This run uses the ASAP7 PDK with modified .lib files. The gates' delay, capacitance and power values were changed, so the results differ from those of the original ASAP7. The other PDK files (.lef, .gds, wire RC) are unchanged.

### src/rtl/flash_pkg.sv
// Shared types and helpers for the flash engine arbiter.
// Address width is derived from word width times address words.
package flash_pkg;

  typedef enum logic [1:0] {
    Idle,
    Grant,
    Run,
    Release
  } t_arb_state;

  localparam int DEF_WORD_BITS     = 8;
  localparam int DEF_ADDRESS_WORDS = 3;

  function automatic int addr_width(int wb, int aw);
    return wb * aw;
  endfunction

  function automatic int idx_width(int n);
    return (n > 1) ? $clog2(n) : 1;
  endfunction

endpackage

### src/rtl/flash_arbiter_rr_select.sv
// Combinational round-robin pick: first set request
// at or after the pointer, wrapping to zero.
module rr_select #(
  parameter int N  = 2,
  parameter int IW = 1
) (
  input  logic [N-1:0]  req,
  input  logic [IW-1:0] ptr,
  output logic [N-1:0]  onehot,
  output logic [IW-1:0] idx,
  output logic          any
);

  int            sum;
  logic [IW-1:0] s;

  always_comb begin
    onehot = '0;
    idx    = '0;
    any    = 1'b0;
    sum    = 0;
    s      = '0;
    for (int i = 0; i < N; i++) begin
      sum = int'(ptr) + i;
      if (sum >= N) sum = sum - N;
      s = IW'(sum);
      if (!any && req[s]) begin
        any       = 1'b1;
        onehot[s] = 1'b1;
        idx       = s;
      end
    end
  end

endmodule

### src/rtl/flash_arbiter.sv
// Round-robin arbiter sharing one flash_serial engine.
// One burst per grant, with an enforced enable-low gap.
module flash_arbiter
  import flash_pkg::*;
#(
  parameter int NUM_REQ        = 2,
  parameter int WORD_BITS      = DEF_WORD_BITS,
  parameter int ADDRESS_WORDS  = DEF_ADDRESS_WORDS,
  parameter int LEN_BITS       = 8,
  parameter int RELEASE_CYCLES = 4,
  parameter int TIMEOUT        = 65535,
  localparam int A  = addr_width(WORD_BITS, ADDRESS_WORDS),
  localparam int IW = idx_width(NUM_REQ),
  localparam int WW = $clog2(TIMEOUT + 1),
  localparam int RW = $clog2(RELEASE_CYCLES + 1)
) (
  input  logic                          in_clk,
  input  logic                          in_rst,
  input  logic [NUM_REQ-1:0]            in_req,
  input  logic [NUM_REQ-1:0]            in_read,
  input  logic [NUM_REQ*A-1:0]          in_addr,
  input  logic [NUM_REQ*LEN_BITS-1:0]   in_len,
  input  logic [NUM_REQ*WORD_BITS-1:0]  in_data,
  output logic [NUM_REQ-1:0]            out_grant,
  output logic [WORD_BITS-1:0]          out_data,
  output logic [NUM_REQ-1:0]            out_word_valid,
  output logic [NUM_REQ-1:0]            out_done,
  output logic [NUM_REQ-1:0]            out_error,
  output logic                          out_flash_enable,
  output logic                          out_flash_read,
  output logic [A-1:0]                  out_flash_addr,
  output logic [WORD_BITS-1:0]          out_flash_data,
  input  logic [WORD_BITS-1:0]          in_flash_data,
  input  logic                          in_flash_word_rdy
);

  t_arb_state state_q, state_d;

  logic [IW-1:0]        ptr_q, ptr_d;
  logic [IW-1:0]        own_q, own_d;
  logic [NUM_REQ-1:0]   grant_q, grant_d;
  logic                 rd_q, rd_d;
  logic [A-1:0]         addr_q, addr_d;
  logic [LEN_BITS-1:0]  len_q, len_d;
  logic [LEN_BITS-1:0]  cnt_q, cnt_d, cnt_inc;
  logic [WW-1:0]        wdog_q, wdog_d;
  logic [RW-1:0]        rel_q, rel_d;
  logic [WORD_BITS-1:0] data_q, data_d;
  logic [NUM_REQ-1:0]   wv_q, wv_d;
  logic [NUM_REQ-1:0]   done_q, done_d;
  logic [NUM_REQ-1:0]   err_q, err_d;
  logic                 rdy_q;
  logic                 word_ev;
  logic                 go_rel;

  logic [NUM_REQ-1:0]   sel_hot;
  logic [IW-1:0]        sel_idx;
  logic                 sel_any;
  logic [IW-1:0]        ptr_nxt;

  rr_select #(
    .N  (NUM_REQ),
    .IW (IW)
  ) u_sel (
    .req    (in_req),
    .ptr    (ptr_q),
    .onehot (sel_hot),
    .idx    (sel_idx),
    .any    (sel_any)
  );

  assign word_ev = in_flash_word_rdy & ~rdy_q;
  assign cnt_inc = cnt_q + 1'b1;
  assign ptr_nxt = (own_q == IW'(NUM_REQ - 1)) ?
                   '0 : own_q + 1'b1;

  // Enable decodes straight from state so reset drops it at once.
  assign out_flash_enable = (state_q == Run);
  assign out_flash_read   = rd_q;
  assign out_flash_addr   = addr_q;
  assign out_flash_data   = (state_q == Run) ?
    in_data[int'(own_q)*WORD_BITS +: WORD_BITS] : '0;

  assign out_grant      = grant_q;
  assign out_data       = data_q;
  assign out_word_valid = wv_q;
  assign out_done       = done_q;
  assign out_error      = err_q;

  always_comb begin
    state_d = state_q;
    ptr_d   = ptr_q;
    own_d   = own_q;
    grant_d = grant_q;
    rd_d    = rd_q;
    addr_d  = addr_q;
    len_d   = len_q;
    cnt_d   = cnt_q;
    wdog_d  = wdog_q;
    rel_d   = rel_q;
    data_d  = data_q;
    wv_d    = '0;
    done_d  = '0;
    err_d   = '0;
    go_rel  = 1'b0;

    unique case (state_q)
      Idle: begin
        if (sel_any) begin
          own_d   = sel_idx;
          grant_d = sel_hot;
          rd_d    = in_read[sel_idx];
          addr_d  = in_addr[int'(sel_idx)*A +: A];
          len_d   = in_len[int'(sel_idx)*LEN_BITS +: LEN_BITS];
          state_d = Grant;
        end
      end
      Grant: begin
        cnt_d  = '0;
        wdog_d = '0;
        if (len_q == '0) begin
          done_d = grant_q;
          go_rel = 1'b1;
        end else begin
          state_d = Run;
        end
      end
      Run: begin
        if (!in_req[own_q]) begin
          go_rel = 1'b1;
        end else if (word_ev) begin
          wv_d   = grant_q;
          wdog_d = '0;
          cnt_d  = cnt_inc;
          if (rd_q) data_d = in_flash_data;
          if (cnt_inc == len_q) begin
            done_d = grant_q;
            go_rel = 1'b1;
          end
        end else if (wdog_q == WW'(TIMEOUT - 1)) begin
          err_d  = grant_q;
          go_rel = 1'b1;
        end else begin
          wdog_d = wdog_q + 1'b1;
        end
      end
      Release: begin
        if (rel_q == RW'(RELEASE_CYCLES - 1)) begin
          state_d = Idle;
        end else begin
          rel_d = rel_q + 1'b1;
        end
      end
      default: state_d = Idle;
    endcase

    if (go_rel) begin
      state_d = Release;
      rel_d   = '0;
      grant_d = '0;
      ptr_d   = ptr_nxt;
    end
  end

  always_ff @(posedge in_clk or negedge in_rst) begin
    if (!in_rst) begin
      state_q <= Idle;
      ptr_q   <= '0;
      own_q   <= '0;
      grant_q <= '0;
      rd_q    <= 1'b1;
      addr_q  <= '0;
      len_q   <= '0;
      cnt_q   <= '0;
      wdog_q  <= '0;
      rel_q   <= '0;
      data_q  <= '0;
      wv_q    <= '0;
      done_q  <= '0;
      err_q   <= '0;
      rdy_q   <= 1'b0;
    end else begin
      state_q <= state_d;
      ptr_q   <= ptr_d;
      own_q   <= own_d;
      grant_q <= grant_d;
      rd_q    <= rd_d;
      addr_q  <= addr_d;
      len_q   <= len_d;
      cnt_q   <= cnt_d;
      wdog_q  <= wdog_d;
      rel_q   <= rel_d;
      data_q  <= data_d;
      wv_q    <= wv_d;
      done_q  <= done_d;
      err_q   <= err_d;
      rdy_q   <= in_flash_word_rdy;
    end
  end

endmodule

### config.mk
export PLATFORM = asap7
export DESIGN_NAME = flash_arbiter
export DESIGN_NICKNAME = d
export VERILOG_FILES = /design/src/rtl/flash_pkg.sv /design/src/rtl/flash_arbiter_rr_select.sv /design/src/rtl/flash_arbiter.sv
export SDC_FILE = /design/constraint.sdc
export NUM_CORES = 1
export LEC_CHECK = 0
export BC_NLDM_LIB_FILES = /design/modified/asap7sc7p5t_AO_RVT_FF_nldm_211120.lib /design/modified/asap7sc7p5t_INVBUF_RVT_FF_nldm_220122.lib /design/modified/asap7sc7p5t_OA_RVT_FF_nldm_211120.lib /design/modified/asap7sc7p5t_SIMPLE_RVT_FF_nldm_211120.lib /design/modified/asap7sc7p5t_SEQ_RVT_FF_nldm_220123.lib
export BUFFER_PORTS_ARGS = -buffer_cell BUFx2_ASAP7_75t_R
export CAP_MARGIN = 20
export CORE_MARGIN = 2
export CORE_UTILIZATION = 58
export CORNER = BC
export DETAILED_ROUTE_END_ITERATION = 10
export GPL_ROUTABILITY_DRIVEN = 0
export HOLD_SLACK_MARGIN = 6.0
export PLACE_DENSITY = 0.93
export SLEW_MARGIN = 20
export SYNTH_ARGS = -nofsm -noshare
export SYNTH_HDL_FRONTEND = slang
export SYNTH_HIERARCHICAL = 1
export SYNTH_MINIMUM_KEEP_SIZE = 0
export SYNTH_SLANG_ARGS = --single-unit
### constraint.sdc
# times in ps, capacitances in fF
create_clock -name in_clk -period 615 [get_ports in_clk]
set_input_delay 0 -clock in_clk [delete_from_list [all_inputs] [get_ports in_clk]]
set_output_delay 0 -clock in_clk [all_outputs]
set_load 2 [all_outputs]
### asap7_excerpts/config.mk
# Some lines of asap7/config.mk
# The design's config.mk overrides what is set with ?=.
export DONT_USE_CELLS          = *x1p*_ASAP7* *xp*_ASAP7*
export DONT_USE_CELLS          += SDF* ICG*
export PLACE_DENSITY ?= 0.60
export MIN_ROUTING_LAYER       ?= M2
export MIN_CLK_ROUTING_LAYER   ?= M4
export MAX_ROUTING_LAYER       ?= M7
### asap7_excerpts/tech.lef
# Some lines of asap7/lef/asap7_tech_1x_201209.lef
LAYER M1
  TYPE ROUTING ;
  DIRECTION VERTICAL ;
  PITCH 0.036 ;
  WIDTH 0.018 ;
END M1
LAYER M2
  TYPE ROUTING ;
  DIRECTION HORIZONTAL ;
  WIDTH 0.018 ;
  PITCH 0.045 0.036 ;
END M2
LAYER M3
  TYPE ROUTING ;
  DIRECTION VERTICAL ;
  PITCH 0.036 ;
  WIDTH 0.018 ;
END M3
LAYER M4
  TYPE ROUTING ;
  DIRECTION HORIZONTAL ;
  PITCH 0.048 ;
  WIDTH 0.024 ;
END M4
LAYER M5
  TYPE ROUTING ;
  DIRECTION VERTICAL ;
  PITCH 0.048 ;
  WIDTH 0.024 ;
END M5
LAYER M6
  TYPE ROUTING ;
  DIRECTION HORIZONTAL ;
  PITCH 0.064 ;
  WIDTH 0.032 ;
END M6
LAYER M7
  TYPE ROUTING ;
  DIRECTION VERTICAL ;
  PITCH 0.064 ;
  WIDTH 0.032 ;
  TYPE ROUTING ;
  DIRECTION VERTICAL ;
END M7
# Some lines of asap7/lef/asap7sc7p5t_28_R_1x_220121a.lef
SITE asap7sc7p5t
  CLASS CORE ;
  SIZE 0.054 BY 0.270 ;
END asap7sc7p5t
### asap7_excerpts/setRC.tcl
# Some lines of asap7/setRC.tcl
# kohm/um and fF/um, for estimates until the routed wires are extracted.
set_layer_rc -layer M2 -resistance 4.62311E-02 -capacitance 1.84542E-01
set_layer_rc -layer M3 -resistance 3.63251E-02 -capacitance 1.53955E-01
set_layer_rc -layer M4 -resistance 2.03083E-02 -capacitance 1.89434E-01
set_layer_rc -layer M5 -resistance 1.93005E-02 -capacitance 1.71593E-01
set_layer_rc -layer M6 -resistance 1.18619E-02 -capacitance 1.76146E-01
set_layer_rc -layer M7 -resistance 1.25311E-02 -capacitance 1.47030E-01
set_wire_rc -signal -resistance 3.23151E-02 -capacitance 1.73323E-01
set_wire_rc -clock -resistance 5.13971E-02 -capacitance 1.44549E-01
### asap7_excerpts/modified/cells.lib
/* Modified .lib (not the original ASAP7 values) */
/* An excerpt, not the whole library; the values are the modified ones that the flow read. Cells:
   for some kinds of gate, the type with the most instances after synthesis (run 1). It also covers
   part of the worst setup path after layout (run 1). Delay tables are given for some arcs of that
   path, cut to the rows and columns near its slews and loads. Further tables are examples, with
   their first few index points only. Units and nominal conditions, the same in each file, are given
   once. Everything else is left out. */
/* /design/modified/asap7sc7p5t_AO_RVT_FF_nldm_211120.lib (modified) */
library (asap7sc7p5t_AO_RVT_FF_nldm_211120) {
  delay_model : table_lookup;
  capacitive_load_unit (1,ff);
  leakage_power_unit : "1pW";
  time_unit : "1ps";
  voltage_unit : "1V";
  nom_voltage : 0.77;
  lu_table_template (delay_template_7x7_x1) {
    variable_1 : input_net_transition;
    variable_2 : total_output_net_capacitance;
  }
  power_lut_template (power_template_7x7_x1) {
    variable_1 : input_transition_time;
    variable_2 : total_output_net_capacitance;
  }
  cell (AO21x1_ASAP7_75t_R) {
    area : 0.08748;
    pin (Y) {
      direction : output;
      function : "(A1 * A2) + (B)";
      timing () {
        related_pin : "A2";
        timing_sense : positive_unate;
        timing_type : combinational;
        cell_rise (delay_template_7x7_x1) {
          index_1 ("20, 40, 80");
          index_2 ("0.72, 1.44");
          values ( \
            "11.6386, 13.3343", \
            "13.6092, 15.2951", \
            "16.273, 17.9901" \
          );
        }
      }
    }
    pin (A1) {
      direction : input;
      capacitance : 0.613808;
    }
    pin (A2) {
      direction : input;
      capacitance : 0.627831;
    }
    pin (B) {
      direction : input;
      capacitance : 0.628118;
    }
  }
  cell (AOI21x1_ASAP7_75t_R) {
    area : 0.11664;
    leakage_power () {
      value : 174.512;
    }
    pin (Y) {
      direction : output;
      function : "(!A1 * !B) + (!A2 * !B)";
      internal_power () {
        related_pin : "B";
        when : "(!A1 * !A2)";
        rise_power (power_template_7x7_x1) {
          index_1 ("5, 10, 20");
          index_2 ("0.36, 0.72");
          values ( \
            "0.263088, 0.266961", \
            "0.258661, 0.260809", \
            "0.262099, 0.262868" \
          );
        }
      }
    }
    pin (A1) {
      direction : input;
      capacitance : 1.22739;
    }
    pin (A2) {
      direction : input;
      capacitance : 1.07887;
    }
    pin (B) {
      direction : input;
      capacitance : 1.2292;
    }
  }
}
/* /design/modified/asap7sc7p5t_INVBUF_RVT_FF_nldm_220122.lib (modified) */
library (asap7sc7p5t_INVBUF_RVT_FF_nldm_211120) {
  lu_table_template (delay_template_7x7_x1) {
    variable_1 : input_net_transition;
    variable_2 : total_output_net_capacitance;
  }
  cell (BUFx2_ASAP7_75t_R) {
    area : 0.0729;
    leakage_power () {
      value : 183.525;
    }
    pin (Y) {
      direction : output;
      function : "A";
      timing () {
        related_pin : "A";
        timing_sense : positive_unate;
        timing_type : combinational;
        cell_rise (delay_template_7x7_x1) {
          index_1 ("5, 10");
          index_2 ("1.44, 2.88");
          values ( \
            "11.0364, 13.0254", \
            "12.3625, 14.3464" \
          );
        }
      }
    }
    pin (A) {
      direction : input;
      capacitance : 0.605894;
    }
  }
  cell (INVx1_ASAP7_75t_R) {
    area : 0.04374;
    leakage_power () {
      value : 62.9493;
    }
    pin (Y) {
      direction : output;
      function : "!A";
      timing () {
        related_pin : "A";
        timing_sense : negative_unate;
        timing_type : combinational;
        cell_rise (delay_template_7x7_x1) {
          index_1 ("5, 10, 20, 40, 80, 160");
          index_2 ("1.44, 2.88, 5.76, 11.52");
          values ( \
            "5.8976, 9.07904, 15.354, 27.8971", \
            "7.2811, 10.4482, 16.7559, 29.2737", \
            "9.59032, 13.3417, 19.6527, 32.1307", \
            "12.7705, 17.7958, 25.4051, 38.081", \
            "17.2559, 23.9546, 34.1987, 49.5456", \
            "23.4934, 32.4187, 46.3967, 66.8953" \
          );
        }
      }
    }
    pin (A) {
      direction : input;
      capacitance : 0.861482;
    }
  }
}
/* /design/modified/asap7sc7p5t_OA_RVT_FF_nldm_211120.lib (modified) */
library (asap7sc7p5t_OA_RVT_FF_nldm_211120) {
  lu_table_template (delay_template_7x7_x1) {
    variable_1 : input_net_transition;
    variable_2 : total_output_net_capacitance;
  }
  power_lut_template (power_template_7x7_x1) {
    variable_1 : input_transition_time;
    variable_2 : total_output_net_capacitance;
  }
  cell (OA211x2_ASAP7_75t_R) {
    area : 0.11664;
    leakage_power () {
      value : 120.857;
    }
    pin (Y) {
      direction : output;
      function : "(A1 * B * C) + (A2 * B * C)";
      timing () {
        related_pin : "A1";
        timing_sense : positive_unate;
        timing_type : combinational;
        cell_rise (delay_template_7x7_x1) {
          index_1 ("5, 10");
          index_2 ("1.44, 2.88");
          values ( \
            "21.1013, 24.2454", \
            "22.6488, 25.6886" \
          );
        }
      }
      internal_power () {
        related_pin : "C";
        when : "(!A1 * A2 * B)";
        rise_power (power_template_7x7_x1) {
          index_1 ("5, 10, 20");
          index_2 ("1.44, 2.88");
          values ( \
            "0.198334, 0.203519", \
            "0.196495, 0.201504", \
            "0.194212, 0.198444" \
          );
        }
      }
    }
    pin (A1) {
      direction : input;
      capacitance : 0.492461;
    }
    pin (A2) {
      direction : input;
      capacitance : 0.519081;
    }
    pin (B) {
      direction : input;
      capacitance : 0.397685;
    }
    pin (C) {
      direction : input;
      capacitance : 0.407008;
    }
  }
}
/* /design/modified/asap7sc7p5t_SIMPLE_RVT_FF_nldm_211120.lib (modified) */
library (asap7sc7p5t_SIMPLE_RVT_FF_nldm_250407) {
  lu_table_template (delay_template_7x7) {
    variable_1 : input_net_transition;
    variable_2 : total_output_net_capacitance;
  }
  cell (AND2x2_ASAP7_75t_R) {
    area : 0.08748;
    cell_leakage_power : 181.865;
    leakage_power () {
      value : 181.865;
    }
    pin (Y) {
      direction : output;
      function : "(A * B)";
    }
    pin (A) {
      direction : input;
      capacitance : 0.582493;
    }
    pin (B) {
      direction : input;
      capacitance : 0.594321;
    }
  }
  cell (AND3x1_ASAP7_75t_R) {
    area : 0.08748;
    pin (Y) {
      direction : output;
      function : "(A * B * C)";
      timing () {
        related_pin : "A";
        timing_sense : positive_unate;
        timing_type : combinational;
        cell_rise (delay_template_7x7) {
          index_1 ("40, 80, 160");
          index_2 ("2.88, 5.76, 11.52, 23.04");
          values ( \
            "38.9925, 49.4423, 69.0781, 107.753", \
            "45.1537, 55.5711, 75.4031, 114.31", \
            "54.143, 64.5453, 84.2098, 123.225" \
          );
        }
      }
    }
    pin (A) {
      direction : input;
      capacitance : 0.672922;
    }
    pin (B) {
      direction : input;
      capacitance : 0.63082;
    }
    pin (C) {
      direction : input;
      capacitance : 0.66478;
    }
  }
  cell (NAND2x1_ASAP7_75t_R) {
    area : 0.08748;
    cell_leakage_power : 132.171;
    leakage_power () {
      value : 132.171;
    }
    pin (Y) {
      direction : output;
      function : "(!A) + (!B)";
      timing () {
        related_pin : "B";
        timing_sense : negative_unate;
        timing_type : combinational;
        cell_fall (delay_template_7x7) {
          index_1 ("20, 40");
          index_2 ("1.44, 2.88, 5.76");
          values ( \
            "8.46487, 11.7502, 16.979", \
            "10.4362, 14.7819, 21.5633" \
          );
        }
      }
    }
    pin (A) {
      direction : input;
      capacitance : 1.01424;
    }
    pin (B) {
      direction : input;
      capacitance : 1.01572;
    }
  }
  cell (NOR2x1_ASAP7_75t_R) {
    area : 0.08748;
    cell_leakage_power : 72.0205;
    leakage_power () {
      value : 72.0205;
    }
    pin (Y) {
      direction : output;
      function : "(!A * !B)";
      timing () {
        related_pin : "A";
        timing_sense : negative_unate;
        timing_type : combinational;
        cell_rise (delay_template_7x7) {
          index_1 ("5, 10, 20");
          index_2 ("0.72, 1.44");
          values ( \
            "5.56019, 7.10824", \
            "6.55892, 8.15638", \
            "7.8456, 9.75021" \
          );
        }
      }
    }
    pin (A) {
      direction : input;
      capacitance : 0.980496;
    }
    pin (B) {
      direction : input;
      capacitance : 0.993771;
    }
  }
  cell (OR3x1_ASAP7_75t_R) {
    area : 0.08748;
    cell_leakage_power : 155.806;
    leakage_power () {
      value : 155.806;
    }
    pin (Y) {
      direction : output;
      function : "(A) + (B) + (C)";
      timing () {
        related_pin : "A";
        timing_sense : positive_unate;
        timing_type : combinational;
        cell_rise (delay_template_7x7) {
          index_1 ("5, 10, 20");
          index_2 ("0.72, 1.44");
          values ( \
            "9.18669, 11.1008", \
            "10.4808, 12.3974", \
            "12.2485, 14.1927" \
          );
        }
      }
    }
    pin (A) {
      direction : input;
      capacitance : 0.660232;
    }
    pin (B) {
      direction : input;
      capacitance : 0.619319;
    }
    pin (C) {
      direction : input;
      capacitance : 0.652731;
    }
  }
  cell (TIEHIx1_ASAP7_75t_R) {
    area : 0.04374;
    cell_leakage_power : 0.968628;
    leakage_power () {
      value : 0.968628;
    }
    pin (H) {
      direction : output;
      function : "1";
    }
  }
  cell (XNOR2x2_ASAP7_75t_R) {
    area : 0.16038;
    cell_leakage_power : 219.198;
    leakage_power () {
      value : 219.198;
    }
    pin (Y) {
      direction : output;
      function : "(A * B) + (!A * !B)";
      timing () {
        related_pin : "A";
        timing_sense : non_unate;
        timing_type : combinational;
        cell_rise (delay_template_7x7) {
          index_1 ("5, 10, 20");
          index_2 ("1.44, 2.88, 5.76");
          values ( \
            "25.9191, 28.7534, 33.8419", \
            "27.3634, 30.2044, 35.2878", \
            "29.8911, 32.7285, 37.825" \
          );
        }
      }
    }
    pin (A) {
      direction : input;
      capacitance : 1.36362;
    }
    pin (B) {
      direction : input;
      capacitance : 1.27807;
    }
  }
}
/* /design/modified/asap7sc7p5t_SEQ_RVT_FF_nldm_220123.lib (modified) */
library (asap7sc7p5t_SEQ_RVT_FF_nldm_220123) {
  lu_table_template (delay_template_7x7) {
    variable_1 : input_net_transition;
    variable_2 : total_output_net_capacitance;
  }
  power_lut_template (passive_power_template_7x1) {
    variable_1 : input_transition_time;
  }
  cell (DFFASRHQNx1_ASAP7_75t_R) {
    area : 0.37908;
    leakage_power () {
      value : 310.794;
    }
    pin (QN) {
      direction : output;
      function : "IQN";
      timing () {
        related_pin : "CLK";
        timing_sense : non_unate;
        timing_type : rising_edge;
        cell_fall (delay_template_7x7) {
          index_1 ("10, 20");
          index_2 ("5.76, 11.52");
          values ( \
            "63.1381, 80.0715", \
            "66.1957, 83.1261" \
          );
        }
      }
    }
    pin (CLK) {
      direction : input;
      capacitance : 0.442774;
      internal_power () {
        when : "(!D * !RESETN * !SETN * !QN)";
        rise_power (passive_power_template_7x1) {
          index_1 ("5, 10, 20");
          values ( \
            "0.21408, 0.210982, 0.207982" \
          );
        }
      }
    }
    pin (D) {
      direction : input;
      capacitance : 0.548618;
    }
    pin (RESETN) {
      direction : input;
      capacitance : 0.70656;
    }
    pin (SETN) {
      direction : input;
      capacitance : 1.02472;
    }
    ff (IQN,IQNN) {
      clear : "!SETN";
      clocked_on : "CLK";
      next_state : "!D";
      preset : "!RESETN";
    }
  }
}
# results with the modified .lib
[Yosys cells after proc, flatten, opt, wreduce, memory -nomap -nowiden]
Cells that the tools add are included.
Storage, ports and cells
  memories: 0
  latch bits: 0
  bits in writable memories: 0
  bits in read-only memories: 0
  logic and storage cells: 126
  bits in registers: 81
  bits of input ports: 95
Operators by class
  reductions and logical operators: 18
  add/subtract/negate cells: 7
  divide/modulo/power cells: 0
  order comparisons: 8
  mux-type cells: 58
  equal/unequal tests: 13
  bitwise operators: 3
  multipliers: 1
  shifts and indexed selects: 3
Operators with widths (count)
  $mux 16: 3
  $shiftx 48x7->24: 1
  $mux 2: 20
  $pmux 16 s2: 1
  $shiftx 16x5->8: 2
  $mux 8: 3
  $mux 1: 22
  $add 16x1->16 const B: 1
  $eq 16x16->1 const B: 1
  $pmux 8 s2: 1
  $ne 3x3->1 const B: 4
  $mux 3: 3
  $add 8x1->8 const B: 1
  $eq 8x8->1: 1
  $logic_not 8->1: 1
  $lt 1x2->1 const B: 4
  $reduce_and 4->1: 2
  $reduce_bool 2->1: 4
  $pmux 2 s3: 1
  $reduce_and 2->1: 3
  $reduce_and 3->1: 2
  $eq 2x2->1 const B: 2
  $ne 2x1->1 const B: 2
  $pmux 2 s2: 1
  other kinds (20): 25

[Logic depth before layout (Yosys ltp)]
Gate-level depths: netlist (run 1).
  depth in word-level cells: 12
  mapped depth: 9
  depth with buffers taken out: 7

[Cells and area by module]
The synthesis (run 1) kept the hierarchy.
By module, submodules not included
  flash_arbiter: seq. area each 30.705 µm², cells an instance 501, area an instance 68.322 µm², times used 1
  rr_select: seq. area each 0.000 µm², cells an instance 5, area an instance 0.467 µm², times used 1

[Worst setup path before layout (run 1)]
OpenSTA, ideal clock, no wires.
  path kind: reg-to-reg
  start: register wdog_q[8]
  end: register grant_q[0] (netlist: out_grant[0])
  cell stages (with the launch flop): 7
  arrival time: 235.4 ps
  clock period less this slack: 242.1 ps
  slack: 372.9 ps
  data required time: 608.4 ps
  cells stage by stage: DFFASRHQNx1 OR4x1 OR4x1 OR4x2 OA211x2 OA21x2 OA211x2
Between the ends
  longest elaborated chain between the ends: 7
  elaborated cells between the ends (all ways): 9
  those cells by class: eq/ne: 1; mux: 5; reduce/logical: 3
Ends and longest elaborated chain
  start: declaration: line flash_arbiter.sv:46  | logic [WW-1:0] wdog_q, wdog_d;
  start signal: assignment: line flash_arbiter.sv:191  | wdog_q <= wdog_d;
  $eq 16x16->1 (*): line flash_arbiter.sv:140  | end else if (wdog_q == WW'(TIMEOUT - 1)) begin
  $mux 1 (*): line flash_arbiter.sv:140
  $mux 1 (*): line flash_arbiter.sv:131  | end else if (word_ev) begin
  $mux 1 (*): line flash_arbiter.sv:129  | if (!in_req[own_q]) begin
  $pmux 1 s2 (*): line flash_arbiter.sv:107  | unique case (state_q)
  $reduce_bool 2->1 (no source line)
  $reduce_and 2->1 (no source line)
  end signal: assignment: line flash_arbiter.sv:186  | grant_q <= grant_d;
  end: declaration: line flash_arbiter.sv:41  | logic [NUM_REQ-1:0] grant_q, grant_d;
Mark *: on every way between the ends. The rest lies on a longest branch, timed or not.
A chain may end at the register's enable or synchronous reset.

[Final worst setup path (run 1)]
  start: register state_q[1]
  end: register data_q[5] (netlist: out_data[5])
Between the ends
  longest elaborated chain between the ends: 2
Ends and longest elaborated chain
  start: declaration: line flash_arbiter.sv:37  | t_arb_state state_q, state_d;
  start signal: assignment: line flash_arbiter.sv:167  | state_q <= Idle;
  start signal: assignment: line flash_arbiter.sv:183  | state_q <= state_d;
  $eq 2x2->1: line flash_arbiter.sv:107
  $reduce_and 4->1 (no source line)
  end signal: assignment: line flash_arbiter.sv:193  | data_q <= data_d;
  end: declaration: line flash_arbiter.sv:48  | logic [WORD_BITS-1:0] data_q, data_d;
No other way between the ends.

[The excerpt's cells in the synthesized netlist (run 1)]
Cells by type
  INVx1: count 96, area 4.199 µm²
  DFFASRHQNx1: count 81, area 30.705 µm²
  OA211x2: count 43, area 5.016 µm²
  NAND2x1: count 40, area 3.499 µm²
  AOI21x1: count 39, area 4.549 µm²
  AO21x1: count 28, area 2.449 µm²
  AND2x2: count 27, area 2.362 µm²
  BUFx2: count 25, area 1.822 µm²
  NOR2x1: count 14, area 1.225 µm²
  OR3x1: count 12, area 1.050 µm²
  XNOR2x2: count 11, area 1.764 µm²
  AND3x1: count 11, area 0.962 µm²
  TIEHIx1: count 1, area 0.044 µm²
  types not in the excerpt (20): count 78, area 9.142 µm²
  total: count 506, area 68.788 µm²

[Slew, load and delay along the final worst setup path (run 1)]
With extracted wires. A load is pins plus wire; the timer also models wire resistance, so a delay can differ from the table's value at that load.
Start of the path
  path kind: reg-to-reg
  launch clock arrival: 39.2 ps
Arc by arc
  DFFASRHQNx1: pins CLK to QN, edges rise to fall, wire delay to the input 0.0 ps, slew at the input 14.0 ps, output load 6.88 fF, cell delay 67.3 ps
  INVx1: pins A to Y, edges fall to rise, wire delay to the input 0.6 ps, slew at the input 51.9 ps, output load 3.78 fF, cell delay 22.2 ps
  NAND2x1: pins B to Y, edges rise to fall, wire delay to the input 0.2 ps, slew at the input 29.0 ps, output load 3.09 fF, cell delay 13.5 ps
  INVx1: pins A to Y, edges fall to rise, wire delay to the input 0.2 ps, slew at the input 19.3 ps, output load 10.37 fF, cell delay 28.7 ps
  AND3x1: pins A to Y, edges rise to rise, wire delay to the input 0.2 ps, slew at the input 55.7 ps, output load 9.22 fF, cell delay 62.7 ps
  AND2x2: pins B to Y, edges rise to rise, wire delay to the input 0.4 ps, slew at the input 78.9 ps, output load 13.55 fF, cell delay 55.7 ps
  AO21x1: pins A2 to Y, edges rise to rise, wire delay to the input 2.7 ps, slew at the input 60.8 ps, output load 0.66 fF, cell delay 14.8 ps
  BUFx2: pins A to Y, edges rise to rise, wire delay to the input 0.0 ps, slew at the input 6.2 ps, output load 1.06 fF, cell delay 10.8 ps
End of the path
  arrival time: 319.3 ps
  data required time: 641.7 ps
  slack: 322.4 ps

# results with the modified .lib
==> results of run 1 <==
synthesized netlist by cell type, drive strengths merged:
| master | n | area (sq um) |
|---|---|---|
| INV | 97 | 4.26 |
| OR2 | 11 | 0.991 |
| NOR2 | 14 | 1.22 |
| AND3 | 11 | 0.962 |
| AO22 | 2 | 0.262 |
| AND5 | 2 | 0.233 |
| OR5 | 3 | 0.350 |
| OA211 | 43 | 5.02 |
| OA21 | 10 | 1.02 |
| AND2 | 27 | 2.36 |
| OAI21 | 15 | 1.75 |
| XNOR2 | 14 | 2.29 |
| OR3 | 14 | 1.25 |
| AO21 | 28 | 2.45 |
| AOI22 | 1 | 0.146 |
| TIEHI | 1 | 0.0437 |
| AOI21 | 39 | 4.55 |
| OR4 | 11 | 1.14 |
| OA31 | 1 | 0.219 |
| OA33 | 1 | 0.146 |
| DFFASRHQN | 81 | 30.7 |
| XOR2 | 4 | 0.642 |
| AND4 | 5 | 0.510 |
| NAND3 | 2 | 0.321 |
| NOR3 | 3 | 0.481 |
| BUF | 26 | 1.97 |
| NAND2 | 40 | 3.50 |
critical path: cells and delay by family, from the launching register on:
| kind | cells | cell delay [ps] |
|---|---|---|
| AND/OR/NAND/NOR | 3 | 132 |
| AO/OA/AOI/OAI | 1 | 15 |
| flip-flops | 1 | 67 |
| buffers and inverters | 3 | 62 |
power by group through the flow:
stage	combinational [uW]	sequential, uW	clock (uW)
final	510	259	102
after global routing	528	261	106
after CTS	461	251	98.5
after detailed placement	397	254	0
after global placement	390	251	0
after floorplan	324	233	0
flip-flops by register name, summed over array words and instances, names as in the netlist, 2 cells and up:
register        cells
state_q             2
out_word_valid      2
wdog_q             16
out_flash_addr     24
rel_q               3
out_grant           2
cnt_q               8
out_data            8
out_error           2
out_done            2
len_q               8
through the flow:
step,total power [uW],hold slack [ps],utilization
4_1_cts,811,-21.3,0.849
3_3_place_gp,641,1.59,0.732
6_report,872,5.94,0.901
2_1_floorplan,557,-28.1,-
5_1_grt,895,5.99,0.901
3_5_place_dp,651,1.64,0.732
per-layer routing:
layer / vias to the layer above / share of wire / GRT usage
M1: 2486 / - / -
M2: 3753 / 0.27 / 0.212
M3: 877 / 0.50 / 0.235
M4: 154 / 0.17 / 0.0681
M5: 4 / 0.067 / 0.0289
M6: 2 / 0.00039 / 0
M7: - / 0.0016 / 0
logic make-up after synthesis:
kind of cell | count (synthesis)
simple gates | 143
flops | 81
buf+inv | 123
xor+xnor | 18
compound gates | 140
other cells | 1
path summary, 6_finish.rpt:
| kind | startpoint | end | slack [ps] | depth (start not counted) |
|---|---|---|---|---|
| setup / recovery | state_q[1] | out_data[5] | 322 | 7 |
| hold / removal | in_flash_data[3] | out_data[3] | 6 | 6 |
| setup reg to reg | state_q[1] | out_data[5] | 322 | 7 |
| hold reg to reg | out_grant[0] | out_done[0] | 40 | 1 |
| max in group asynchronous | in_rst | out_flash_read | 565 | 5 |
| min in group asynchronous | in_rst | out_flash_addr[10] | 7 | 5 |
repair_timing:
action	4_1_cts	5_1_grt
resized for setup	0	0
setup buffers	0	0
endpoints found under the hold margin	84	46
hold buffers	162	81
layout make-up:
type,count,share of cell area
tie cells,81,0.0346
flip-flops and latches,81,0.300
repair buffers,389,0.277
well taps,78,0.0222
clock inverters,4,0.00171
clock buffers,12,0.0125
multi-input cells,301,0.311
inverters,97,0.0416
==> flow_results.xml, run 1 <==
<?xml version="1.0" encoding="UTF-8"?>
<metrics>
  <group name="drt">
    <metric name="drt-pass1-iter-count" unit="">4</metric>
    <metric name="route.antenna.remaining_nets" unit="">0</metric>
    <metric name="remaining_drc_errors" unit="">0</metric>
    <metric name="route.detailed.wl_per_inst" unit="um">2.46</metric>
    <metric name="wl_m4" unit="um">431</metric>
    <metric name="drt-initial-drc-count" unit="">298</metric>
    <metric name="routed-via-count" unit="">7276</metric>
    <metric name="route.m3.wl" unit="um">1270</metric>
    <metric name="wl_m2" unit="um">685</metric>
    <metric name="vias_per_cell" unit="">6.98</metric>
    <metric name="drt-total-wl" unit="um">2570</metric>
  </group>
  <group name="flow_run">
    <metric name="max_cap_violations" unit="">0</metric>
  </group>
  <group name="cts">
    <metric name="cts.root.buffer_cell" unit="">BUFx4</metric>
    <metric name="tritoncts" unit="">built</metric>
    <metric name="number_of_cts_inserted_buffers" unit="">9</metric>
    <metric name="cts.path.max_buffers" unit="">2</metric>
    <metric name="cts.htree.levels" unit="">3</metric>
    <metric name="cts.sinks" unit="">81</metric>
    <metric name="clkSlewWorstSetupHoldPaths" unit="ps">14</metric>
    <metric name="clk_latency" unit="ps">41</metric>
  </group>
  <group name="final_layout">
    <metric name="drive_above_1_share" unit="">0.532</metric>
    <metric name="num-nets-final" unit="">1055</metric>
    <metric name="filler_cell_count" unit="">354</metric>
    <metric name="finish.cell_count_without_fillers" unit="">1043</metric>
    <metric name="multiInputGateArea" unit="sq um">31.8</metric>
    <metric name="antennaDiodeCount" unit="">0</metric>
    <metric name="mostFrequentLayoutCell" unit="">BUFx2</metric>
    <metric name="ff_latch_area" unit="sq um">30.7</metric>
    <metric name="most-common-layout-cells" unit="">388 x BUFx2, 100 x INVx1, 81 x DFFASRHQNx1, 81 x TIEHIx1, 43 x OA211x2</metric>
    <metric name="layout_overhead_on_the_synthesized_area" unit="%">48.9</metric>
    <metric name="postLayoutCellArea" unit="sq um">102</metric>
  </group>
  <group name="synthesis">
    <metric name="compound_cell_area_share_of_the_yosys_netlist" unit="">0.226</metric>
    <metric name="synth_area" unit="sq um">68.8</metric>
    <metric name="netlist-cell-type-count" unit="">33</metric>
    <metric name="synth_simple_gate_area_share" unit="">0.194</metric>
    <metric name="count_of_yosys_warnings_during_synthesis" unit="">33</metric>
    <metric name="seq_area_frac_synth" unit="">0.446</metric>
    <metric name="synth_comb_area_leader" unit="">compound AO/OA/AOI/OAI gates</metric>
    <metric name="post_synth_xor_area_fraction" unit="">0.0426</metric>
    <metric name="synth_cells" unit="">506</metric>
    <metric name="avgSynthCellArea" unit="sq um">0.136</metric>
    <metric name="post_synth_fa_ha_maj_area_fraction" unit="">0</metric>
    <metric name="yosys_register_bits" unit="">81</metric>
  </group>
  <group name="setup_path">
    <metric name="timing.critical_path.from_type" unit="">register</metric>
    <metric name="crit_slowest_cell" unit="">DFFASRHQNx1</metric>
    <metric name="path_max_fanout" unit="">15</metric>
    <metric name="timing.setup.critical_path_class" unit="">register to register</metric>
    <metric name="worst_path_most_repeated_cell" unit="">INVx1</metric>
    <metric name="end_kind" unit="">register</metric>
    <metric name="cp_slowest_stage_delay" unit="ps">67</metric>
    <metric name="cp.required" unit="ps">642</metric>
    <metric name="cells_along_the_critical_path" unit="">INVx1 -&gt; NAND2x1 -&gt; INVx1 -&gt; AND3x1 -&gt; AND2x2 -&gt; AO21x1 -&gt; BUFx2</metric>
    <metric name="worstPathArrival" unit="ps">319</metric>
  </group>
  <group name="placed_design">
    <metric name="detailedPlace.worstSlack" unit="ps">332</metric>
    <metric name="port_buffers" unit="">144</metric>
    <metric name="placedInstanceArea" unit="sq um">83.3</metric>
    <metric name="numPlacedInstances" unit="">784</metric>
    <metric name="dpl.hpwl" unit="um">1250</metric>
  </group>
  <group name="floorplanning">
    <metric name="die_w" unit="um">14.9</metric>
    <metric name="starting_density_of_the_core" unit="">0.605</metric>
    <metric name="dieArea" unit="sq um">222</metric>
    <metric name="io-pin-count" unit="">145</metric>
    <metric name="die-height" unit="um">14.9</metric>
    <metric name="coreArea" unit="sq um">114</metric>
    <metric name="num_rows" unit="">39</metric>
  </group>
  <group name="power_and_ir_drop">
    <metric name="vdd.ir_drop.worst" unit="mV">5.98</metric>
    <metric name="p_sw" unit="uW">431</metric>
    <metric name="share_seq_of_total_power" unit="">0.297</metric>
    <metric name="power_per_cell_area" unit="nW/um^2">8510</metric>
    <metric name="netSwitchingFraction" unit="">0.495</metric>
    <metric name="combinationalPowerShare" unit="">0.586</metric>
    <metric name="clock_power_share" unit="">0.117</metric>
    <metric name="cellLeakagePower" unit="uW">0.103</metric>
    <metric name="cell_internal_pwr" unit="uW">440</metric>
  </group>
  <group name="global_route">
    <metric name="total_global_route_track_usage" unit="">0.111</metric>
    <metric name="first_pass_grt_wire_length" unit="um">3210</metric>
    <metric name="grt_max_degree" unit="">69</metric>
    <metric name="global_route.overflow_total" unit="">0</metric>
    <metric name="number_of_global_route_vias_before_repair" unit="">6056</metric>
  </group>
  <group name="timing">
    <metric name="finalCriticalPeriod" unit="ps">293</metric>
    <metric name="timing.final.setup_violations" unit="">0</metric>
    <metric name="max_freq" unit="MHz">3420</metric>
    <metric name="setup_slack" unit="ps">322</metric>
    <metric name="layout_worst_path_cycle_share" unit="">0.476</metric>
    <metric name="fin_tns_setup" unit="ps">0</metric>
    <metric name="final.setup_skew" unit="ps">3.59</metric>
    <metric name="slew_viol_final" unit="">0</metric>
    <metric name="finalHoldViolCount" unit="">0</metric>
    <metric name="worst_slew_pin_slew" unit="ps">256</metric>
    <metric name="max-slew-margin-rel" unit="">0.200</metric>
    <metric name="unrepaired_setup_endpoints_after_global_routing" unit="">false</metric>
  </group>
  <group name="worst_hold_path">
    <metric name="hp-class" unit="">primary input to register</metric>
  </group>
  <group name="outcome">
    <metric name="run_status" unit="">complete, no violations</metric>
  </group>
</metrics>
(Power assumes the default switching activity.)
==> run 2, diff against run 1 <==
--- a/config.mk
+++ b/config.mk
@@ -5,16 +5,17 @@
 export SDC_FILE = /design/constraint.sdc
 export NUM_CORES = 1
 export LEC_CHECK = 0
+export ABC_AREA = 1
 export BC_NLDM_LIB_FILES = /design/modified/asap7sc7p5t_AO_RVT_FF_nldm_211120.lib /design/modified/asap7sc7p5t_INVBUF_RVT_FF_nldm_220122.lib /design/modified/asap7sc7p5t_OA_RVT_FF_nldm_211120.lib /design/modified/asap7sc7p5t_SIMPLE_RVT_FF_nldm_211120.lib /design/modified/asap7sc7p5t_SEQ_RVT_FF_nldm_220123.lib
 export BUFFER_PORTS_ARGS = -buffer_cell BUFx2_ASAP7_75t_R
 export CAP_MARGIN = 20
 export CORE_MARGIN = 2
-export CORE_UTILIZATION = 58
+export CORE_UTILIZATION = 50
 export CORNER = BC
 export DETAILED_ROUTE_END_ITERATION = 10
 export GPL_ROUTABILITY_DRIVEN = 0
 export HOLD_SLACK_MARGIN = 6.0
-export PLACE_DENSITY = 0.93
+export PLACE_DENSITY = 0.85
 export SLEW_MARGIN = 20
 export SYNTH_ARGS = -nofsm -noshare
 export SYNTH_HDL_FRONTEND = slang
==> constraint.sdc (replaced) <==
# times in ps, capacitances in fF
create_clock -name in_clk -period 266 [get_ports in_clk]
set_input_delay 0 -clock in_clk [delete_from_list [all_inputs] [get_ports in_clk]]
set_output_delay 0 -clock in_clk [all_outputs]
set_load 2 [all_outputs]
# results with the modified .lib
==> run 2 against run 1 <==
  * Worst hold slack got worse by 1.7 ps
  * Critical path depth grew 6
  * Die area up 18%
==> flow_results.xml, run 2 <==
<?xml version="1.0" encoding="UTF-8"?>
<metrics>
  <group name="synthesis">
    <metric name="synth_commonest_cells" unit="">126 x INVx1, 84 x NOR2x1, 81 x DFFASRHQNx1</metric>
    <metric name="netlist-cell-type-count" unit="">31</metric>
    <metric name="yosys.area.top_type" unit="">DFFASRHQNx1</metric>
    <metric name="synth_top_area_share" unit="">0.414</metric>
    <metric name="async_flop_share" unit="">1.00</metric>
    <metric name="yosys_register_bits" unit="">81</metric>
    <metric name="avgSynthCellArea" unit="sq um">0.127</metric>
    <metric name="count_of_yosys_warnings_during_synthesis" unit="">33</metric>
    <metric name="post-synth-top-count-cell" unit="">INVx1</metric>
    <metric name="dominantRegCellSynth" unit="">DFFASRHQNx1</metric>
    <metric name="seq_area_frac_synth" unit="">0.414</metric>
    <metric name="synth_area" unit="sq um">74.1</metric>
    <metric name="synth_cells" unit="">585</metric>
    <metric name="synth_area_leaders" unit="">DFFASRHQNx1 41%, NOR2x1 9.9%, OA21x2 7.6%, INVx1 7.4%, AO21x1 6.7%</metric>
  </group>
  <group name="floorplanning">
    <metric name="io-pin-count" unit="">145</metric>
    <metric name="num_rows" unit="">44</metric>
    <metric name="starting_density_of_the_core" unit="">0.516</metric>
    <metric name="die_w" unit="um">16.2</metric>
    <metric name="die-height" unit="um">16.2</metric>
    <metric name="coreArea" unit="sq um">144</metric>
    <metric name="dieArea" unit="sq um">262</metric>
  </group>
  <group name="drt">
    <metric name="remaining_drc_errors" unit="">0</metric>
    <metric name="routed-via-count" unit="">7261</metric>
    <metric name="route.antenna.remaining_nets" unit="">0</metric>
    <metric name="vias_per_cell" unit="">6.39</metric>
    <metric name="drt-total-wl" unit="um">2470</metric>
    <metric name="drt-initial-drc-count" unit="">212</metric>
    <metric name="drt-pass1-iter-count" unit="">4</metric>
    <metric name="route.detailed.wl_per_inst" unit="um">2.17</metric>
  </group>
  <group name="outcome">
    <metric name="run_status" unit="">complete, no violations</metric>
  </group>
  <group name="flow_run">
    <metric name="max_cap_violations" unit="">0</metric>
  </group>
  <group name="setup_path">
    <metric name="path_buf_inv" unit="">8</metric>
    <metric name="worstPathArrival" unit="ps">265</metric>
    <metric name="cp_slowest_stage_delay" unit="ps">44</metric>
    <metric name="crit_slowest_cell" unit="">DFFASRHQNx1</metric>
    <metric name="path_max_fanout" unit="">28</metric>
    <metric name="cp.required" unit="ps">294</metric>
    <metric name="critical-path-top-delay-family" unit="">buffers and inverters</metric>
    <metric name="timing.setup.critical_path_class" unit="">register to register</metric>
    <metric name="reg2reg_setup_slack" unit="ps">28</metric>
    <metric name="cells_along_the_critical_path" unit="">INVx1 -&gt; INVx1 -&gt; AOI21x1 -&gt; BUFx12 -&gt; BUFx6f -&gt; NOR2x1 -&gt; BUFx2 -&gt; AO21x1 -&gt; BUFx2 -&gt; NAND2x1 -&gt; BUFx2 -&gt; OA21x2 -&gt; BUFx2</metric>
    <metric name="timing.critical_path.from_type" unit="">register</metric>
    <metric name="worst_path_most_repeated_cell" unit="">BUFx2</metric>
    <metric name="end_kind" unit="">register</metric>
  </group>
  <group name="cts">
    <metric name="cts-hold-fix-buffers" unit="">181</metric>
    <metric name="cts.sinks" unit="">81</metric>
    <metric name="setup_fix_bufs_post_cts" unit="">0</metric>
    <metric name="clk_latency" unit="ps">42</metric>
    <metric name="number_of_cts_inserted_buffers" unit="">9</metric>
    <metric name="tritoncts" unit="">built</metric>
    <metric name="clkSlewWorstSetupHoldPaths" unit="ps">18</metric>
    <metric name="cts.path.max_buffers" unit="">2</metric>
    <metric name="cts.htree.levels" unit="">3</metric>
    <metric name="cts.root.buffer_cell" unit="">BUFx4</metric>
    <metric name="cts_resized" unit="">0</metric>
  </group>
  <group name="timing">
    <metric name="fin_tns_setup" unit="ps">0</metric>
    <metric name="finalHoldViolCount" unit="">0</metric>
    <metric name="unrepaired_setup_endpoints_after_global_routing" unit="">false</metric>
    <metric name="setup_slack" unit="ps">28.5</metric>
    <metric name="final.setup_skew" unit="ps">3.35</metric>
    <metric name="finalCriticalPeriod" unit="ps">238</metric>
    <metric name="timing.final.setup_violations" unit="">0</metric>
    <metric name="layout_worst_path_cycle_share" unit="">0.893</metric>
    <metric name="worst_slew_pin_slew" unit="ps">137</metric>
    <metric name="max-slew-margin-rel" unit="">0.573</metric>
    <metric name="slew_viol_final" unit="">0</metric>
    <metric name="max_freq" unit="MHz">4210</metric>
  </group>
  <group name="final_layout">
    <metric name="multiInputGateArea" unit="sq um">35.9</metric>
    <metric name="most-common-layout-cells" unit="">387 x BUFx2, 126 x INVx1, 84 x NOR2x1</metric>
    <metric name="num-nets-final" unit="">1139</metric>
    <metric name="ff_latch_area" unit="sq um">30.7</metric>
    <metric name="largest_reg_flops" unit="">24</metric>
    <metric name="filler_cell_count" unit="">590</metric>
    <metric name="layout_overhead_on_the_synthesized_area" unit="%">47.2</metric>
    <metric name="mostFrequentLayoutCell" unit="">BUFx2</metric>
    <metric name="antennaDiodeCount" unit="">0</metric>
    <metric name="drive_above_1_share" unit="">0.474</metric>
  </group>
  <group name="global_route">
    <metric name="total_global_route_track_usage" unit="">0.0950</metric>
    <metric name="number_of_global_route_vias_before_repair" unit="">6492</metric>
    <metric name="grt_max_degree" unit="">68</metric>
    <metric name="first_pass_grt_wire_length" unit="um">3220</metric>
    <metric name="global_route.overflow_total" unit="">0</metric>
  </group>
  <group name="placed_design">
    <metric name="dpl.hpwl" unit="um">1250</metric>
    <metric name="detailedPlace.worstSlack" unit="ps">49.0</metric>
    <metric name="port_buffers" unit="">144</metric>
  </group>
  <group name="power_and_ir_drop">
    <metric name="vdd.ir_drop.worst" unit="mV">5.82</metric>
    <metric name="power_per_cell_area" unit="nW/um^2">18700</metric>
    <metric name="cellLeakagePower" unit="uW">0.104</metric>
  </group>
  <group name="worst_hold_path">
    <metric name="hp-class" unit="">primary input to asynchronous set/reset pin</metric>
  </group>
</metrics>
-- run 2: cell types whose count changed after synthesis, sizes merged, moves of 12 or more --
cell	before	now
XNOR2	14	2
OR3	14	0
INV	97	129
OA211	43	1
AO21	28	57
NOR2	14	93
OA21	10	55
AND2	27	8
NAND2	40	55
OAI21	15	3
AOI21	39	19
-- run 2: worst register-to-register path: cells and delay by family, from the launching register on --
| family | cells | stage delay (ps) |
|---|---|---|
| flip-flops | 1 | 44 |
| AND/OR/NAND/NOR | 2 | 23 |
| buffers and inverters | 8 | 118 |
| AO/OA/AOI/OAI | 3 | 39 |
-- run 2: cells by family after synthesis --
family,count (synthesis),share of synthesized area
compound gates,150,0.209
xor+xnor,4,0.00866
buf+inv,153,0.101
flops,81,0.414
other cells,1,0.000590
simple gates,196,0.266
-- run 2: power by group --
part / switching, uW / internal, uW / total (uW)
combinational: 754 / 534 / 1290
clock: 158 / 101 / 259
sequential: 110 / 388 / 498
-- run 2: routing by layer --
| metal | vias to the layer above | routed length, um | GRT usage |
|---|---|---|---|
| M6 | 4 | 3 | 0 |
| M2 | 3765 | 703 | 0.178 |
| M5 | 4 | 110 | 0.0349 |
| M4 | 108 | 392 | 0.0577 |
| M1 | 2660 | - | - |
| M3 | 720 | 1250 | 0.194 |
| M7 | - | 9 | 0 |
-- run 2: final timing paths --
kind	startpoint	to	cells past startpoint
setup / recovery	ptr_q	out_flash_addr[18]	13
hold / removal	in_rst	out_flash_read	7
setup reg to reg	ptr_q	out_flash_addr[18]	13
hold reg to reg	wdog_q[12]	wdog_q[12]	1
max in group asynchronous	in_rst	out_flash_addr[8]	7
min in group in_clk	in_flash_data[2]	out_data[2]	6
-- run 2: cell type report --
cell class / count / area share
clock inverters: 3 / 0.00187
well taps: 88 / 0.0235
clock buffers: 13 / 0.0134
multi-input cells: 350 / 0.329
flip-flops and latches: 81 / 0.282
repair buffers: 392 / 0.266
tie cells: 81 / 0.0325
inverters: 129 / 0.0521
-- run 2: metrics by stage --
| stage | util | total power [uW] | hold slack [ps] | std cells | cell area, sq um |
|---|---|---|---|---|---|
| 6_report | 0.759 | 2040 | 4.26 | 1137 | 109 |
| 5_1_grt | 0.759 | 2110 | 4.70 | 1137 | 109 |
| 4_1_cts | 0.729 | 1910 | -25.5 | 1078 | 105 |
| 3_5_place_dp | 0.626 | 1510 | -0.130 | 881 | 89.9 |
| 3_3_place_gp | 0.624 | 1490 | -0.238 | 880 | 89.7 |
| 2_1_floorplan | - | 1290 | -28.1 | 665 | 77.6 |
==> run 3, diff against run 2 <==
==> constraint.sdc (replaced) <==
# times in ps, capacitances in fF
create_clock -name in_clk -period 190 [get_ports in_clk]
set_input_delay 0 -clock in_clk [delete_from_list [all_inputs] [get_ports in_clk]]
set_output_delay 0 -clock in_clk [all_outputs]
set_load 2 [all_outputs]
# results with the modified .lib
==> run 3 against run 2 <==
  * The flow now finishes with violations (negative setup slack)
  * Sequential share of layout area down 1.2 points
  * Clock power up 34%
  * Clock skew up 0.56 ps
  * Final area up 4.5%
  * Critical path depth down 2
  * Sequential power up 36%
  * Die area unchanged
  * Final cell count up 4.1%
  * Highest routed layer unchanged
  * Routed wire length up 10%
==> flow_results.xml, run 3 (same netlist as run 2, synthesis figures left out) <==
<?xml version="1.0" encoding="UTF-8"?>
<metrics>
  <group name="drt">
    <metric name="wl_m2" unit="um">753</metric>
    <metric name="drt-initial-drc-count" unit="">171</metric>
    <metric name="drt-pass1-iter-count" unit="">5</metric>
    <metric name="remaining_drc_errors" unit="">0</metric>
    <metric name="drt-total-wl" unit="um">2730</metric>
    <metric name="routed-via-count" unit="">7803</metric>
    <metric name="route.antenna.remaining_nets" unit="">0</metric>
    <metric name="route.detailed.wl_per_inst" unit="um">2.30</metric>
    <metric name="wl_m4" unit="um">501</metric>
    <metric name="vias_per_cell" unit="">6.59</metric>
    <metric name="route.m3.wl" unit="um">1320</metric>
  </group>
  <group name="floorplanning">
    <metric name="die-height" unit="um">16.2</metric>
    <metric name="starting_density_of_the_core" unit="">0.516</metric>
    <metric name="die_w" unit="um">16.2</metric>
    <metric name="num_rows" unit="">44</metric>
    <metric name="coreArea" unit="sq um">144</metric>
    <metric name="dieArea" unit="sq um">262</metric>
    <metric name="io-pin-count" unit="">145</metric>
  </group>
  <group name="final_layout">
    <metric name="most-common-layout-cells" unit="">378 x BUFx2, 126 x INVx1, 81 x DFFASRHQNx1, 81 x TIEHIx1, 80 x NOR2x1</metric>
    <metric name="largest_reg_flops" unit="">24</metric>
    <metric name="filler_cell_count" unit="">503</metric>
    <metric name="num-nets-final" unit="">1186</metric>
    <metric name="antennaDiodeCount" unit="">0</metric>
    <metric name="layout_overhead_on_the_synthesized_area" unit="%">53.7</metric>
    <metric name="drive_above_1_share" unit="">0.502</metric>
    <metric name="mostFrequentLayoutCell" unit="">BUFx2</metric>
  </group>
  <group name="timing">
    <metric name="unrepaired_setup_endpoints_after_global_routing" unit="">true</metric>
    <metric name="layout_worst_path_cycle_share" unit="">1.11</metric>
    <metric name="max_freq" unit="MHz">4730</metric>
    <metric name="worst_slew_pin_slew" unit="ps">105</metric>
    <metric name="whs" unit="ps">5.61</metric>
    <metric name="setup_slack" unit="ps">-21.4</metric>
    <metric name="finalHoldViolCount" unit="">0</metric>
    <metric name="max-slew-margin-rel" unit="">0.673</metric>
    <metric name="timing.final.setup_violations" unit="">28</metric>
    <metric name="final.setup_skew" unit="ps">3.90</metric>
    <metric name="slew_viol_final" unit="">0</metric>
    <metric name="finalCriticalPeriod" unit="ps">211</metric>
  </group>
  <group name="global_route">
    <metric name="global_route.overflow_total" unit="">0</metric>
    <metric name="number_of_global_route_vias_before_repair" unit="">6761</metric>
    <metric name="grt_max_degree" unit="">41</metric>
    <metric name="first_pass_grt_wire_length" unit="um">3470</metric>
    <metric name="total_global_route_track_usage" unit="">0.102</metric>
  </group>
  <group name="placed_design">
    <metric name="port_buffers" unit="">144</metric>
    <metric name="dpl.hpwl" unit="um">1300</metric>
  </group>
  <group name="power_and_ir_drop">
    <metric name="fin_total_pwr" unit="uW">2840</metric>
    <metric name="vdd.ir_drop.worst" unit="mV">8.22</metric>
    <metric name="power_per_cell_area" unit="nW/um^2">25000</metric>
    <metric name="cellLeakagePower" unit="uW">0.112</metric>
  </group>
  <group name="setup_path">
    <metric name="critical_path.reg2reg.startpoint" unit="">cnt_q[1]</metric>
    <metric name="worst_r2r_path_depth" unit="">11</metric>
    <metric name="timing.critical_path.from_type" unit="">register</metric>
    <metric name="timing.setup.critical_path_class" unit="">register to register</metric>
    <metric name="cp.required" unit="ps">217</metric>
    <metric name="end_kind" unit="">register</metric>
    <metric name="reg2reg_setup_slack" unit="ps">-21</metric>
    <metric name="path_max_fanout" unit="">8</metric>
    <metric name="worstPathArrival" unit="ps">238</metric>
    <metric name="critical_path.reg2reg.endpoint" unit="">rel_q[1]</metric>
  </group>
  <group name="worst_hold_path">
    <metric name="worstHoldStart" unit="">in_flash_word_rdy</metric>
    <metric name="hold_end" unit="">rdy_q</metric>
    <metric name="hp-class" unit="">primary input to register</metric>
    <metric name="hold-path-cell-count" unit="">6</metric>
  </group>
  <group name="cts">
    <metric name="cts.root.buffer_cell" unit="">BUFx4</metric>
    <metric name="clkSlewWorstSetupHoldPaths" unit="ps">16</metric>
    <metric name="tritoncts" unit="">built</metric>
    <metric name="clk_latency" unit="ps">42</metric>
    <metric name="cts.htree.levels" unit="">3</metric>
    <metric name="number_of_cts_inserted_buffers" unit="">9</metric>
    <metric name="cts.path.max_buffers" unit="">2</metric>
    <metric name="cts.sinks" unit="">81</metric>
  </group>
  <group name="outcome">
    <metric name="failed_checks" unit="">negative setup slack</metric>
    <metric name="run_status" unit="">finished with violations</metric>
  </group>
  <group name="flow_run">
    <metric name="max_cap_violations" unit="">0</metric>
  </group>
</metrics>
==> run 3: cell count changes in the layout (fill, tap and decap cells not counted), sizes merged <==
cell / change
NAND2: +1
BUF: +44
INV: +2
==> run 3: layer usage <==
layer	global-route usage	part of all wire
M7	0	0.00073
M5	0.0328	0.054
M2	0.202	0.28
M6	0	0.00037
M4	0.0583	0.18
M3	0.208	0.48
==> run 3: worst max-delay path by stage <==
stage	start	to	slack, ps	cells after the start
final	cnt_q[1]	rel_q[1]	-21	11
after global routing	cnt_q[0]	state_q[1]	-23	10
after CTS	cnt_q[0]	ptr_q	-12	10
after detailed placement	cnt_q[1]	ptr_q	-10	10
after global placement	cnt_q[0]	ptr_q	-6	10
after floorplan	cnt_q[0]	state_q[1]	-16	10
==> run 3: final cells by class <==
cell class	count	area, sq um	area share
Multi-Input combinational cell	351	36.6	0.321
Sequential cell	81	30.7	0.270
Timing Repair Buffer	438	33.3	0.293
Tap cell	88	2.57	0.0225
Clock buffer	11	1.14	0.00998
Tie cell	81	3.54	0.0311
Clock inverter	5	0.365	0.00320
Inverter	129	5.69	0.0499
==> run 3: timing repair <==
action	4_1_cts	5_1_grt
setup buffers	2	4
hold buffers	190	43
endpoints found under the setup margin	10	34
resized for setup	2	10
cloned	1	2
hold endpoints to repair	87	23
pin swaps	5	6
==> run 3: metrics by stage <==
stage               instance area, sq um  instances  setup WS (ps)   util  setup TNS, ps
global route                         114       1184          -23.2  0.793           -283
global placement                    93.9        926          -6.30  0.653          -15.5
finish                               114       1184          -21.4  0.793           -195
floorplan                           77.7        665          -15.7      -          -69.0
detailed placement                  93.9        926          -9.91  0.653          -35.0
CTS                                  110       1135          -11.7  0.763          -66.3
==> run 3: power breakdown <==
part | total [uW] | leakage [uW] | switching (uW) | internal, uW
Combinational | 1820 | 0.0951 | 1090 | 727
Sequential | 677 | 0.0149 | 135 | 542
Clock | 347 | 0.00228 | 234 | 113
Total | 2840 | 0.112 | 1460 | 1380
==> run 3: worst max-delay path, cell delays in order (launching register included) <==
cell	delay, ps
DFFASRHQNx1	57
NOR2x2	22
INVx1	16
AOI21x1	9
INVx1	8
NAND3x1	10
NOR2x1	8
NAND3x1	14
NOR2x2	8
AOI21x1	13
NAND2x1	17
AOI211x1	10
